## config.mk

```make
export PLATFORM = ihp-sg13g2
export DESIGN_NAME = sweep_ctrl
export DESIGN_NICKNAME = d
export VERILOG_FILES = /design/src/rtl/sweep_ctrl_pkg.sv /design/src/rtl/sweep_ctrl.sv
export SDC_FILE = /design/constraint.sdc
export NUM_CORES = 1
export LEC_CHECK = 0
export BUFFER_PORTS_ARGS = -buffer_cell sg13g2_buf_2
export CORE_UTILIZATION = 58
export CTS_CLUSTER_SIZE = 6
export DETAILED_ROUTE_END_ITERATION = 10
export PLACE_DENSITY = 0.87
export SYNTH_ARGS = -nofsm -noshare
export SYNTH_HDL_FRONTEND = slang
export SYNTH_SLANG_ARGS = --single-unit
```

## constraint.sdc

```tcl
create_clock -name clk -period 2.76 [get_ports clk]
set_input_delay 0.276 -clock clk [delete_from_list [all_inputs] [get_ports clk]]
set_output_delay 0.276 -clock clk [all_outputs]
set_load 0.005 [all_outputs]
```

## src/rtl/sweep_ctrl_pkg.sv

```systemverilog
// Shared types and default widths for the sweep controller.
package sweep_ctrl_pkg;

  localparam int unsigned SWEEP_W  = 8;
  localparam int unsigned SWEEP_CW = 4;

  typedef enum logic [2:0] {
    ST_IDLE     = 3'd0,
    ST_LOAD     = 3'd1,
    ST_RUN_UP   = 3'd2,
    ST_RUN_DOWN = 3'd3,
    ST_DONE     = 3'd4
  } state_t;

  function automatic logic is_busy(input state_t s);
    return (s == ST_LOAD) || (s == ST_RUN_UP) || (s == ST_RUN_DOWN);
  endfunction

endpackage

```

## src/rtl/sweep_ctrl.sv

```systemverilog
// Sweep controller: drives an external up/down counter through triangle
// sweeps between latched lo/hi bounds, for a fixed or unbounded sweep count.
module sweep_ctrl
  import sweep_ctrl_pkg::*;
#(
  parameter int unsigned W  = SWEEP_W,
  parameter int unsigned CW = SWEEP_CW
) (
  input  logic          clk,
  input  logic          reset,
  input  logic          start,
  input  logic          stop,
  input  logic [W-1:0]  lo,
  input  logic [W-1:0]  hi,
  input  logic [CW-1:0] cycles,
  input  logic [W-1:0]  cnt_q,
  output logic          cnt_load,
  output logic [W-1:0]  cnt_data,
  output logic          cnt_en,
  output logic          up_down,
  output logic          busy,
  output logic          done,
  output logic          err,
  output logic [CW-1:0] sweep_cnt
);

  state_t        r_state;
  state_t        w_state_next;
  logic [W-1:0]  r_lo;
  logic [W-1:0]  r_hi;
  logic [CW-1:0] r_cycles;
  logic [CW-1:0] r_sweep_cnt;

  logic r_cnt_load, r_cnt_en, r_up_down, r_busy, r_done, r_err;
  logic w_cnt_load, w_cnt_en, w_up_down, w_busy, w_done, w_err;

  logic w_start_ok;
  logic w_up_turn;
  logic w_down_turn;
  logic w_last_sweep;

  assign w_start_ok   = start && (lo < hi);
  assign w_up_turn    = (cnt_q == r_hi - W'(1));
  assign w_down_turn  = (cnt_q == r_lo + W'(1));
  assign w_last_sweep = (r_cycles != '0) && ((r_sweep_cnt + CW'(1)) == r_cycles);

  // State register
  always_ff @(posedge clk or posedge reset) begin
    if (reset) r_state <= ST_IDLE;
    else       r_state <= w_state_next;
  end

  // Next-state logic; stop overrides every busy-state transition
  always_comb begin
    w_state_next = r_state;
    case (r_state)
      ST_IDLE:     if (w_start_ok) w_state_next = ST_LOAD;
      ST_LOAD:     w_state_next = stop ? ST_IDLE : ST_RUN_UP;
      ST_RUN_UP: begin
        if (stop)           w_state_next = ST_IDLE;
        else if (w_up_turn) w_state_next = ST_RUN_DOWN;
      end
      ST_RUN_DOWN: begin
        if (stop)             w_state_next = ST_IDLE;
        else if (w_down_turn) w_state_next = w_last_sweep ? ST_DONE : ST_RUN_UP;
      end
      ST_DONE:     w_state_next = ST_IDLE;
      default:     w_state_next = ST_IDLE;
    endcase
  end

  // Output decode from the upcoming state so registered outputs track the state
  always_comb begin
    w_cnt_load = 1'b0;
    w_cnt_en   = 1'b0;
    w_up_down  = 1'b1;
    w_busy     = is_busy(w_state_next);
    w_done     = 1'b0;
    w_err      = (r_state == ST_IDLE) && start && !(lo < hi);
    case (w_state_next)
      ST_LOAD:     w_cnt_load = 1'b1;
      ST_RUN_UP:   w_cnt_en   = 1'b1;
      ST_RUN_DOWN: begin
        w_cnt_en  = 1'b1;
        w_up_down = 1'b0;
      end
      ST_DONE:     w_done     = 1'b1;
      default:     ;
    endcase
  end

  always_ff @(posedge clk or posedge reset) begin
    if (reset) begin
      r_cnt_load <= 1'b0;
      r_cnt_en   <= 1'b0;
      r_up_down  <= 1'b1;
      r_busy     <= 1'b0;
      r_done     <= 1'b0;
      r_err      <= 1'b0;
    end else begin
      r_cnt_load <= w_cnt_load;
      r_cnt_en   <= w_cnt_en;
      r_up_down  <= w_up_down;
      r_busy     <= w_busy;
      r_done     <= w_done;
      r_err      <= w_err;
    end
  end

  // Bound latch and sweep counter; a sweep completes even if stop lands on it
  always_ff @(posedge clk or posedge reset) begin
    if (reset) begin
      r_lo        <= '0;
      r_hi        <= '0;
      r_cycles    <= '0;
      r_sweep_cnt <= '0;
    end else if ((r_state == ST_IDLE) && w_start_ok) begin
      r_lo        <= lo;
      r_hi        <= hi;
      r_cycles    <= cycles;
      r_sweep_cnt <= '0;
    end else if ((r_state == ST_RUN_DOWN) && w_down_turn) begin
      r_sweep_cnt <= r_sweep_cnt + CW'(1);
    end
  end

  assign cnt_load  = r_cnt_load;
  assign cnt_data  = r_lo;
  assign cnt_en    = r_cnt_en;
  assign up_down   = r_up_down;
  assign busy      = r_busy;
  assign done      = r_done;
  assign err       = r_err;
  assign sweep_cnt = r_sweep_cnt;

endmodule

```

# Word-level counts from Yosys, hierarchy flattened
# Index checks and enable logic that the tools add are counted.
word_totals:
  mem_count: 0
  latchBits: 0
  word_cells: 52
  mem_bits_ro: 0
  regBits: 33
  out_inout_bits: 18
  mem_bits_rw: 0
  in_bits: 32
classes:
  shift: 0
  div_mod_pow: 0
  order_cmp: 1
  n_mux: 14
  eq_ne: 10
  bitwise: 0
  n_reduce_logical: 13
  n_addsub: 3
  mul: 0
ops:
  columns: ["op", "count"]
  rows:
  - ["3-bit two-way mux", 6]
  - ["8-bit == test", 2]
  - ["3-bit by 2-bit == test with 1-bit output, second input constant", 4]
  - ["3-bit one-hot mux with 4 select lines", 1]
  - ["8-bit by 1-bit adder with 8-bit output, second input constant", 1]
  - ["8-bit less-than comparator", 1]
  - ["4-bit two-way mux", 2]
  - ["8-bit by 1-bit subtractor with 8-bit output, second input constant", 1]
  - ["3-bit by 1-bit == test with 1-bit output, second input constant", 2]
  - ["1-bit logical AND", 6]
  - ["4-bit by 1-bit adder with 4-bit output, second input constant", 1]
  - ["4-bit == test", 1]
  - ["1-bit two-way mux", 4]
  - ["4-bit nonzero test", 1]
  - ["3-bit == test, second input constant", 1]
  - ["3-bit zero test", 1]
  - ["1-bit logical OR", 2]
  - ["2-bit two-way mux", 1]
  - ["2-bit nonzero test", 1]
  - ["2-bit OR reduction", 1]
  - ["1-bit zero test", 1]

# Depth between registers and ports, before layout
# Gate-level depths: netlist of run 1.
depth:
  ltp_word: 10
  depth_mapped: 9
  depth_no_buf: 7

# Worst setup path before layout of run 1
# OpenSTA, ideal clock, no wires.
synth_path:
  path_type: "input to register"
  start: "in start"
  end: "reg r_hi[1]"
  stages: 8
  slack_ns: 1.404
  path_buffers: 2
  t_arrival_ns: 1.234
  cell_sequence: "inv_1 -> nor4_1 -> inv_1 -> nor4_1 -> or3_1 -> buf_2 -> buf_4 -> mux2_1"
synth_between:
  elab_chain_cells: 2
synth_rtl:
  columns: ["element", "line_no", "rtl"]
  rows:
  - ["start: declaration", "sweep_ctrl.sv:11", "input logic start,"]
  - ["1-bit logical AND", "sweep_ctrl.sv:42", "assign w_start_ok = start && (lo < hi);"]
  - ["1-bit logical AND", "sweep_ctrl.sv:117", "end else if ((r_state == ST_IDLE) && w_start_ok) begin"]
  - ["end signal: assignment", "sweep_ctrl.sv:119", "r_hi <= hi;"]
  - ["end: declaration", "sweep_ctrl.sv:30", "logic [W-1:0] r_hi;"]
# No other way between the ends.
# A chain may end at the register's enable or synchronous reset.

==> impl_metrics.toml, run 1 <==
[power]
cellLeakagePower_nw = 112
power_density_mw_per_mm2 = 376
power_w = 0.00150
ir_worst_vdd_v = 0.00403

[min_path]
min_path_type = "in2reg"
hold_start = "lo[2]"
holdPathStages = 3

[global_route]
grt_pass1_wl_um = 9900
grt_start_max_net_pins = 9
antenna_found_initial = 0
grt_pass1_vias = 1669
grt_use_total_pct = 7.22
gr-total-overflow = 0

[synth]
postSynthAreaPerCell_um2 = 16.8
synth_comb_area_leader = "simple AND/OR/NAND/NOR gates"
synth.distinct_cells = 28
synthesis.area_mm2 = 0.00339
yosysTopAreaCell = "dfrbpq_1"
synth_area_leaders = "dfrbpq_1 (45%), mux2_1 (11%), xnor2_1 (4.3%)"
ys_seq_area_share_pct = 44.8
synth_cells = 202
synth-main-ff-cell = "dfrbpq_1"
yosys.area_share.xor_xnor_pct = 6.42
synth_top_area_share_pct = 44.8
synth_compound_gate_area_share_pct = 8.67
muxShareOfSynthArea_pct = 13.7
synth-warning-count = 1
synth_commonest_cells = "dfrbpq_1 (31), mux2_1 (20), inv_1 (15)"
ys_ff_latch = 31
yosysMostFrequentCell = "dfrbpq_1"
yosys.area_share.simple_pct = 23.1
synth_nets = 234

[route]
drt_iter0_markers = 97
drc = 0
vias_per_cell = 5.93
drt-pass1-iter-count = 4
wirelength_um = 6170
num_vias = 1578
postRouteAntennaNets = 0
wire_per_inst_um = 23.2

[clocking]
cts_resized = 0
clk_pin_slew_ns = 0.04
cts_tree = "done"
cts_setup_buffers = 0
cts.hold.buffers_added = 0
cts-root-buf = "buf_4"
cts_sinks = 31
htree_levels = 3
tritoncts.num_buffers = 9
clkLatencyLatePin_ns = 0.21
clock_path_buffers = 2

[timing]
slew_headroom_pct = 86.6
final.min_clock_period_ns = 1.75
slew_viol_final = 0
drv_fanout = 0
clock_skew_ns = 0.00377
worst_slack_ns = 1.01
setup_tns_ns = 0
worst_slew_pin_slew_ns = 0.335
hold_viol = 0
fmax_mhz = 572
setup_viol = 0
finalCritPeriodShare_pct = 63.4
grt_setup_unrepaired = "no"

[placement]
io_buffers = 49
hpwl_um = 5000
dpl_worst_slack_ns = 0.948
dp_cells = 256
place.gp.congestion = 0.506

[floorplan]
start_util_pct = 62.2
die_w_um = 111
core_mm2 = 0.00545
rows = 19
die_h_um = 111
tap_cells = 0
ios = 50
dieArea_mm2 = 0.0124

[cells_and_area]
layout-drive-gt1-share_pct = 24.1
stdcell_count = 266
utilization_pct = 73.4
area_delta_synth_final_pct = 17.9
num_antenna_cells = 0
nets = 299

[setup_path]
r2r_slack_ns = 1.01
critical_path_class = "reg2reg"
crit_fanout = 8
r2r_end = "cnt_data[1]$_DFFE_PP0P_"
cp-start-kind = "flop"
startpoint = "cnt_en$_DFF_PP0_"
cp-endpoint = "cnt_data[1]$_DFFE_PP0P_"
arrival_ns = 1.84
crit_required_ns = 2.86
reg2reg_depth = 7
rr_startpoint = "cnt_en$_DFF_PP0_"
endpoint_kind = "flop"

[run]
drv_cap = 0

[outcome]
status = "finished clean"
metrics by stage:
step / hold slack, ns / area (um^2)
global route: 0.234 / 4000
global placement: 0.318 / 3860
finish: 0.243 / 4000
floorplan: 0.307 / 3390
CTS: 0.237 / 4000
detailed placement: 0.320 / 3860
worst max-delay path, stage by stage, from the launching register on:
cell and delay (ns):
dfrbpq_1 0.22, nor4_1 0.33, inv_1 0.13, nor4_1 0.17, or3_1 0.18, buf_1 0.16
buf_1 0.22, mux2_2 0.22
final cells by class:
class / count / area (um^2)
multi-input cells: 153 / 1760
clock inverters: 1 / 5.44
repair buffers: 57 / 503
flip-flops and latches: 31 / 1520
fillers: 266 / 1450
inverters: 15 / 81.6
clock buffers: 9 / 131
kinds of logic (layout without fill, tap and decap cells):
family | Yosys count | after routing
simple gates | 83 | 83
flops | 31 | 31
compound gates | 30 | 30
mux | 25 | 25
buf+inv | 18 | 82
xor+xnor | 15 | 15
metal layers:
layer | share of wire [%] | vias to the layer above | wire [um] | track usage (%)
Metal1 | - | 859 | - | -
Metal2 | 55 | 687 | 3400 | 18.9
Metal3 | 42 | 32 | 2620 | 10.9
Metal4 | 2.5 | 0 | 153 | 0.0778
Metal5 | 0 | - | 0 | 0
registers in the layout (all words and copies together), names as in the netlist:
register	flops
busy	1
cnt_data	8
cnt_en	1
cnt_load	1
done	1
err	1
r_cycles	4
r_hi	8
r_state	1
sweep_cnt	4
up_down	1
where the power goes:
part	internal, W	switching [W]	total, W
logic	0.000237	0.000163	0.000401
clock network	0.000120	0.0000971	0.000217
registers	0.000788	0.0000950	0.000883
total	0.00115	0.000355	0.00150
how the worst min path moves through the flow:
stage,end,slack (ns)
after floorplan,r_cycles[0]$_DFFE_PP0P_,0.31
after detailed placement,r_cycles[1]$_DFFE_PP0P_,0.32
after global routing,r_cycles[3]$_DFFE_PP0P_,0.23
after CTS,cnt_data[2]$_DFFE_PP0P_,0.24
after global placement,r_cycles[0]$_DFFE_PP0P_,0.32
final,cnt_data[2]$_DFFE_PP0P_,0.24
cells in the final DEF, fill, tap and decap left out:
cell type | Yosys | final
nand2b_1 | 12 | 12
xnor2_1 | 10 | 10
or2_1 | 2 | 2
buf_2 | 2 | 49
or3_1 | 2 | 2
nand3_1 | 5 | 5
nor3_1 | 6 | 6
a22oi_1 | 5 | 5
nand3b_1 | 4 | 4
nand2_1 | 10 | 10
inv_1 | 15 | 16
nor2_1 | 12 | 12
a21oi_1 | 9 | 9
xor2_1 | 5 | 5
buf_1 | 0 | 8
mux2_1 | 20 | 20
a221oi_1 | 1 | 1
and2_1 | 4 | 4
a21o_1 | 2 | 2
or4_1 | 2 | 2
dfrbpq_1 | 31 | 31
o21ai_1 | 13 | 13
nand4_1 | 5 | 5
and3_1 | 1 | 1
nor2b_1 | 11 | 11
nor4_2 | 1 | 1
buf_4 | 1 | 9
nor4_1 | 6 | 6
mux2_2 | 5 | 5
(Power assumes the default switching activity.)
==> run 2: changes to the inputs <==
Settings changed: ABC_AREA set to 1, CORE_UTILIZATION 58 to 49, PLACE_DENSITY 0.87 to 0.77.
Clock period 2.76 ns to 1.4 ns, I/O delays scaled along.
==> impl_metrics.toml, run 2 <==
[route]
highest_layer = "Metal4"
wirelength_um = 7000
drt_iter0_markers = 76
vias_per_cell = 5.28
drc = 0
wire_per_inst_um = 19.7
dr_wl_metal3_um = 2870
num_vias = 1878
wl_metal4_um = 63
drt-pass1-iter-count = 4
postRouteAntennaNets = 0
wl_metal2_um = 4070

[synth]
synth-warning-count = 1
synth_nets = 303
synth_top_area_share_pct = 43.8
synth_commonest_cells = "nand2_1 (74), inv_1 (43), dfrbpq_1 (31)"
synth-main-ff-cell = "dfrbpq_1"
ys_seq_area_share_pct = 43.8
synth.distinct_cells = 18
ys_ff_latch = 31
yosysTopAreaCell = "dfrbpq_1"
postSynthAreaPerCell_um2 = 12.8
synth_area_leaders = "dfrbpq_1 (44%), nand2_1 (15%), inv_1 (6.7%)"
synthesis.area_mm2 = 0.00347
synth_cells = 271
yosysMostFrequentCell = "nand2_1"

[setup_path]
critical-path-max-stage-delay_ns = 0.19
arrival_ns = 1.48
r2r_end = "sweep_cnt[1]$_DFFE_PP0P_"
r2r_slack_ns = 0.01
slowest_stage = "dfrbpq_2"
rr_startpoint = "cnt_data[1]$_DFFE_PP0P_"
cp-start-kind = "flop"
reg2reg_depth = 13
crit_required_ns = 1.49
critical_path_class = "reg2reg"
crit_chain = "nand3_1 > nor2_2 > nand2_2 > nand2_2 > nand2_2 > nand2_1 > nand2_2 > nor2_2 > nand3_1 > buf_2 > nor2_2 > nor2_2 > nor3_2"
endpoint_kind = "flop"
crit_buf_inv = 1
crit_fanout = 4
critPathTopFamily = "simple AND/OR/NAND/NOR gates"

[outcome]
status = "finished clean"

[floorplan]
dieArea_mm2 = 0.0142
ios = 50
die_w_um = 119
die_h_um = 119
core_mm2 = 0.00663
rows = 21
tap_cells = 0
start_util_pct = 52.3

[timing]
finalCritPeriodShare_pct = 98.9
slew_viol_final = 0
holdWs_ns = 0.0923
clock_skew_ns = 0.00803
drv_fanout = 0
slew_headroom_pct = 90.8
hold_viol = 0
worst_slew_pin_slew_ns = 0.231
setup_viol = 0
fmax_mhz = 722
grt_setup_unrepaired = "yes"
final.min_clock_period_ns = 1.39

[global_route]
grt_pass1_wl_um = 11100
antenna_found_initial = 0
gr-total-overflow = 0
grt_use_total_pct = 7.00
grt_pass1_vias = 1912
grt_start_max_net_pins = 9

[clocking]
cts-root-buf = "buf_4"
htree_levels = 3
clk_pin_slew_ns = 0.04
cts.hold.buffers_added = 0
clkLatencyLatePin_ns = 0.22
clock_path_buffers = 2
cts_tree = "done"
tritoncts.num_buffers = 9
cts_sinks = 31

[run]
drv_cap = 0

[cells_and_area]
area_delta_synth_final_pct = 25.2
utilization_pct = 65.5
final_cell_mix = "nand2_1 (69), buf_2 (54), inv_1 (44), dfrbpq_1 (29), buf_1 (22)"
nets = 389
final_area_mm2 = 0.00434
layout-drive-gt1-share_pct = 26.1
final_common_cell = "nand2_1"
num_antenna_cells = 0

[placement]
hpwl_um = 5580
io_buffers = 49
placed_cell_area_mm2 = 0.00405
place.gp.congestion = 0.485

[power]
cellLeakagePower_nw = 163
power_density_mw_per_mm2 = 616
power_w = 0.00268
ir_worst_vdd_v = 0.00946

[min_path]
whs_endpoint = "r_cycles[2]$_DFFE_PP0P_"
holdPathStages = 3
min_path_type = "in2reg"
hold_start = "cycles[2]"
run 2: changes by cell type in the layout (fill, tap and decap cells not counted), moves of 11 or more:
cell,previous run,this run
buf_1,8,22
inv_1,16,44
mux2_1,20,0
nand2_1,10,69
nand2_2,0,13
nand3_1,5,16
run 2: timing repair:
| action | 4_1_cts | 5_1_grt |
|---|---|---|
| setup buffers | 7 | 5 |
| endpoints found under the setup margin | 5 | 7 |
| pin swaps | 4 | 10 |
| gates resized for setup | 3 | 13 |
| cloned | 0 | 0 |
run 2: worst reg2reg max path, delay by kind of cell (launching register included):
family	cells	stage delay, ns
simple gates	12	0.92
buf+inv	1	0.12
flops	1	0.19
run 2: layout make-up:
cell class / instances / area [um^2]
sequential: 31 / 1520
timing repair buffer: 79 / 702
multi-input combinational: 192 / 1740
clock inverter: 1 / 5.44
inverter: 44 / 241
fill: 370 / 2290
clock buffer: 9 / 131
run 2: metal layers:
layer | GRT usage [%] | up-vias
Metal4 | 0 | 0
Metal3 | 10.9 | 24
Metal5 | 0 | -
Metal2 | 18.0 | 803
Metal1 | - | 1051
run 2: metrics by stage:
| step | setup TNS [ns] | std cells | worst slack, ns |
|---|---|---|---|
| finish | 0 | 356 | 0.0148 |
| global route | -0.765 | 356 | -0.130 |
| CTS | 0 | 351 | 0.00693 |
| detailed placement | -0.0661 | 334 | -0.0315 |
| global placement | 0 | 334 | 0.0209 |
| floorplan | 0 | 271 | 0.0790 |
run 2: kinds of logic (layout without fill, tap and decap cells):
kind of cell,count (synthesis),count (layout),synth area share (%)
flip-flops,31,31,43.8
AND/OR/NAND/NOR,143,143,33.2
buffers and inverters,48,133,7.79
XOR/XNOR,14,14,5.86
AO/OA/AOI/OAI,35,35,9.36
run 2: power breakdown:
group | switching, W | total (W) | internal [W]
registers | 0.000104 | 0.00155 | 0.00145
logic | 0.000373 | 0.000681 | 0.000308
clock network | 0.000206 | 0.000443 | 0.000237
total | 0.000683 | 0.00268 | 0.00199
run 2: worst max-delay path by stage:
stage,start,endpoint,slack (ns),depth (start not counted)
after floorplan,cnt_data[1]$_DFFE_PP0P_,sweep_cnt[1]$_DFFE_PP0P_,0.08,10
after global placement,cnt_data[1]$_DFFE_PP0P_,sweep_cnt[1]$_DFFE_PP0P_,0.02,13
after detailed placement,cnt_data[1]$_DFFE_PP0P_,sweep_cnt[1]$_DFFE_PP0P_,-0.03,13
after CTS,cnt_data[2]$_DFFE_PP0P_,sweep_cnt[1]$_DFFE_PP0P_,0.007,13
after global routing,cnt_data[1]$_DFFE_PP0P_,sweep_cnt[1]$_DFFE_PP0P_,-0.13,11
final,cnt_data[1]$_DFFE_PP0P_,sweep_cnt[1]$_DFFE_PP0P_,0.01,13
==> run 3: changes to the inputs <==
Settings changed: HOLD_SLACK_MARGIN set to 0.15.
==> impl_metrics.toml, run 3 (synthesis results as in run 2) <==
[route]
wirelength_um = 8070
num_vias = 2033
wl_metal2_um = 4800
drt-pass1-iter-count = 4
dr_wl_metal3_um = 2960
postRouteAntennaNets = 0
wire_per_inst_um = 21.4
drt_iter0_markers = 139
drc = 0
wl_metal4_um = 307
vias_per_cell = 5.39

[cells_and_area]
final_common_cell = "nand2_1"
final_cell_mix = "nand2_1 (67), buf_2 (54), inv_1 (43), dfrbpq_1 (28), dlygate4sd3_1 (21)"
area_delta_synth_final_pct = 36.6
num_antenna_cells = 0
fillers = 319
layout-drive-gt1-share_pct = 27.3
nets = 410

[clocking]
cts_sinks = 31
cts_tree = "done"
clk_pin_slew_ns = 0.04
htree_levels = 3
tritoncts.num_buffers = 9
clock_path_buffers = 2
clkLatencyLatePin_ns = 0.22
cts-root-buf = "buf_4"

[timing]
setup_viol = 3
grt_setup_unrepaired = "yes"
slew_viol_final = 0
final.min_clock_period_ns = 1.46
finalCritPeriodShare_pct = 104
slew_headroom_pct = 90.5
worst_slack_ns = -0.0589
drv_fanout = 0
fmax_mhz = 685
worst_slew_pin_slew_ns = 0.237
clock_skew_ns = 0.00671
hold_viol = 0
setup_tns_ns = -0.0930

[power]
cellLeakagePower_nw = 152
p_int_w = 0.00204
switching_share_pct = 26.0
power_switching_w = 0.000718
ir_worst_vdd_v = 0.00321
p_seq_share_pct = 56.6
p_comb_share_pct = 27.2
pwr-share-clk_pct = 16.3
power_density_mw_per_mm2 = 582

[global_route]
antenna_found_initial = 0
gr-total-overflow = 0
grt_start_max_net_pins = 9
grt_use_total_pct = 7.85
grt_pass1_wl_um = 12300
grt_pass1_vias = 2006

[setup_path]
arrival_ns = 1.55
crit_buf_inv = 2
slowest_stage = "dfrbpq_2"
crit_fanout = 4
crit_chain = "nand3_1 > buf_1 > nand2_1 > nand2_1 > nand2_1 > nand2_1 > nor2_2 > nand2_2 > nor2_2 > nand3_1 > buf_2 > nor2_2 > nor2_2 > nor3_2"
critical_path_class = "reg2reg"
critical-path-max-stage-delay_ns = 0.19
endpoint_kind = "flop"
crit_required_ns = 1.49
critPathTopFamily = "simple AND/OR/NAND/NOR gates"
cp-start-kind = "flop"

[floorplan]
dieArea_mm2 = 0.0142
tap_cells = 0
start_util_pct = 52.3
core_mm2 = 0.00663
ios = 50
die_w_um = 119
die_h_um = 119
rows = 21

[placement]
io_buffers = 49
place.gp.congestion = 0.485
dpl_worst_slack_ns = -0.0315
hpwl_um = 5580

[outcome]
violations = "setup timing"
status = "complete, but fails checks"

[min_path]
min_path_type = "in2reg"

[run]
drv_cap = 0
run 3: final cells by class:
type | instances | area [um^2] | area share (%)
inverters | 44 | 243 | 5.13
repair buffers | 100 | 1070 | 22.5
clock inverters | 1 | 5.44 | 0.115
flip-flops and latches | 31 | 1520 | 32.2
clock buffers | 9 | 131 | 2.76
multi-input cells | 192 | 1770 | 37.3
run 3: per-layer routing:
layer	vias to the layer above	track usage, %	part of all wire (%)
Metal5	-	0	0
Metal4	0	0	3.8
Metal3	53	11.0	37
Metal2	890	21.8	60
Metal1	1090	-	-
run 3: path summary, 6_finish.rpt:
kind | from | to | slack (ns) | cells after the start
max in group asynchronous | reset | done$_DFF_PP0_ | 0.84 | 3
setup / recovery | cnt_data[1]$_DFFE_PP0P_ | sweep_cnt[1]$_DFFE_PP0P_ | -0.06 | 14
min in group asynchronous | reset | r_hi[5]$_DFFE_PP0P_ | 0.24 | 2
setup reg to reg | cnt_data[1]$_DFFE_PP0P_ | sweep_cnt[1]$_DFFE_PP0P_ | -0.06 | 14
hold reg to reg | r_hi[7]$_DFFE_PP0P_ | r_hi[7]$_DFFE_PP0P_ | 0.30 | 2
hold / removal | start | err$_DFF_PP0_ | 0.18 | 4
run 3: timing repair:
item | CTS | global route
endpoints found under the setup margin | 5 | 26
endpoints found under the hold margin | 24 | 0
setup buffers | 7 | 5
resized for setup | 3 | 26
pin swaps | 4 | 9
hold buffers | 21 | 0
run 3: worst register-to-register path: stages, from the launching register on:
cell and delay (ns):
dfrbpq_2 0.19, nand3_1 0.16, buf_1 0.11, nand2_1 0.05, nand2_1 0.06, nand2_1 0.04
nand2_1 0.06, nor2_2 0.07, nand2_2 0.06, nor2_2 0.08, nand3_1 0.10, buf_2 0.12
nor2_2 0.08, nor2_2 0.05, nor3_2 0.10
run 3: through the flow:
| stage | total power, W | instance area, um^2 | cells | util [%] | hold WS (ns) |
|---|---|---|---|---|---|
| after CTS | 0.00269 | 4590 | 372 | 69.3 | 0.155 |
| after detailed placement | 0.00220 | 4050 | 334 | 61.1 | 0.293 |
| after floorplan | 0.00195 | 3470 | 271 | - | 0.251 |
| after global routing | 0.00292 | 4740 | 377 | 71.5 | 0.174 |
| final | 0.00276 | 4740 | 377 | 71.5 | 0.177 |
| after global placement | 0.00217 | 4050 | 334 | 61.1 | 0.288 |
run 3: power groups by stage:
stage                     logic (W)  registers (W)  clock network (W)
after floorplan            0.000410        0.00154                  0
after global placement     0.000612        0.00156                  0
after detailed placement   0.000633        0.00156                  0
after CTS                  0.000690        0.00155           0.000446
after global routing       0.000838        0.00158           0.000497
final                      0.000749        0.00156           0.000448
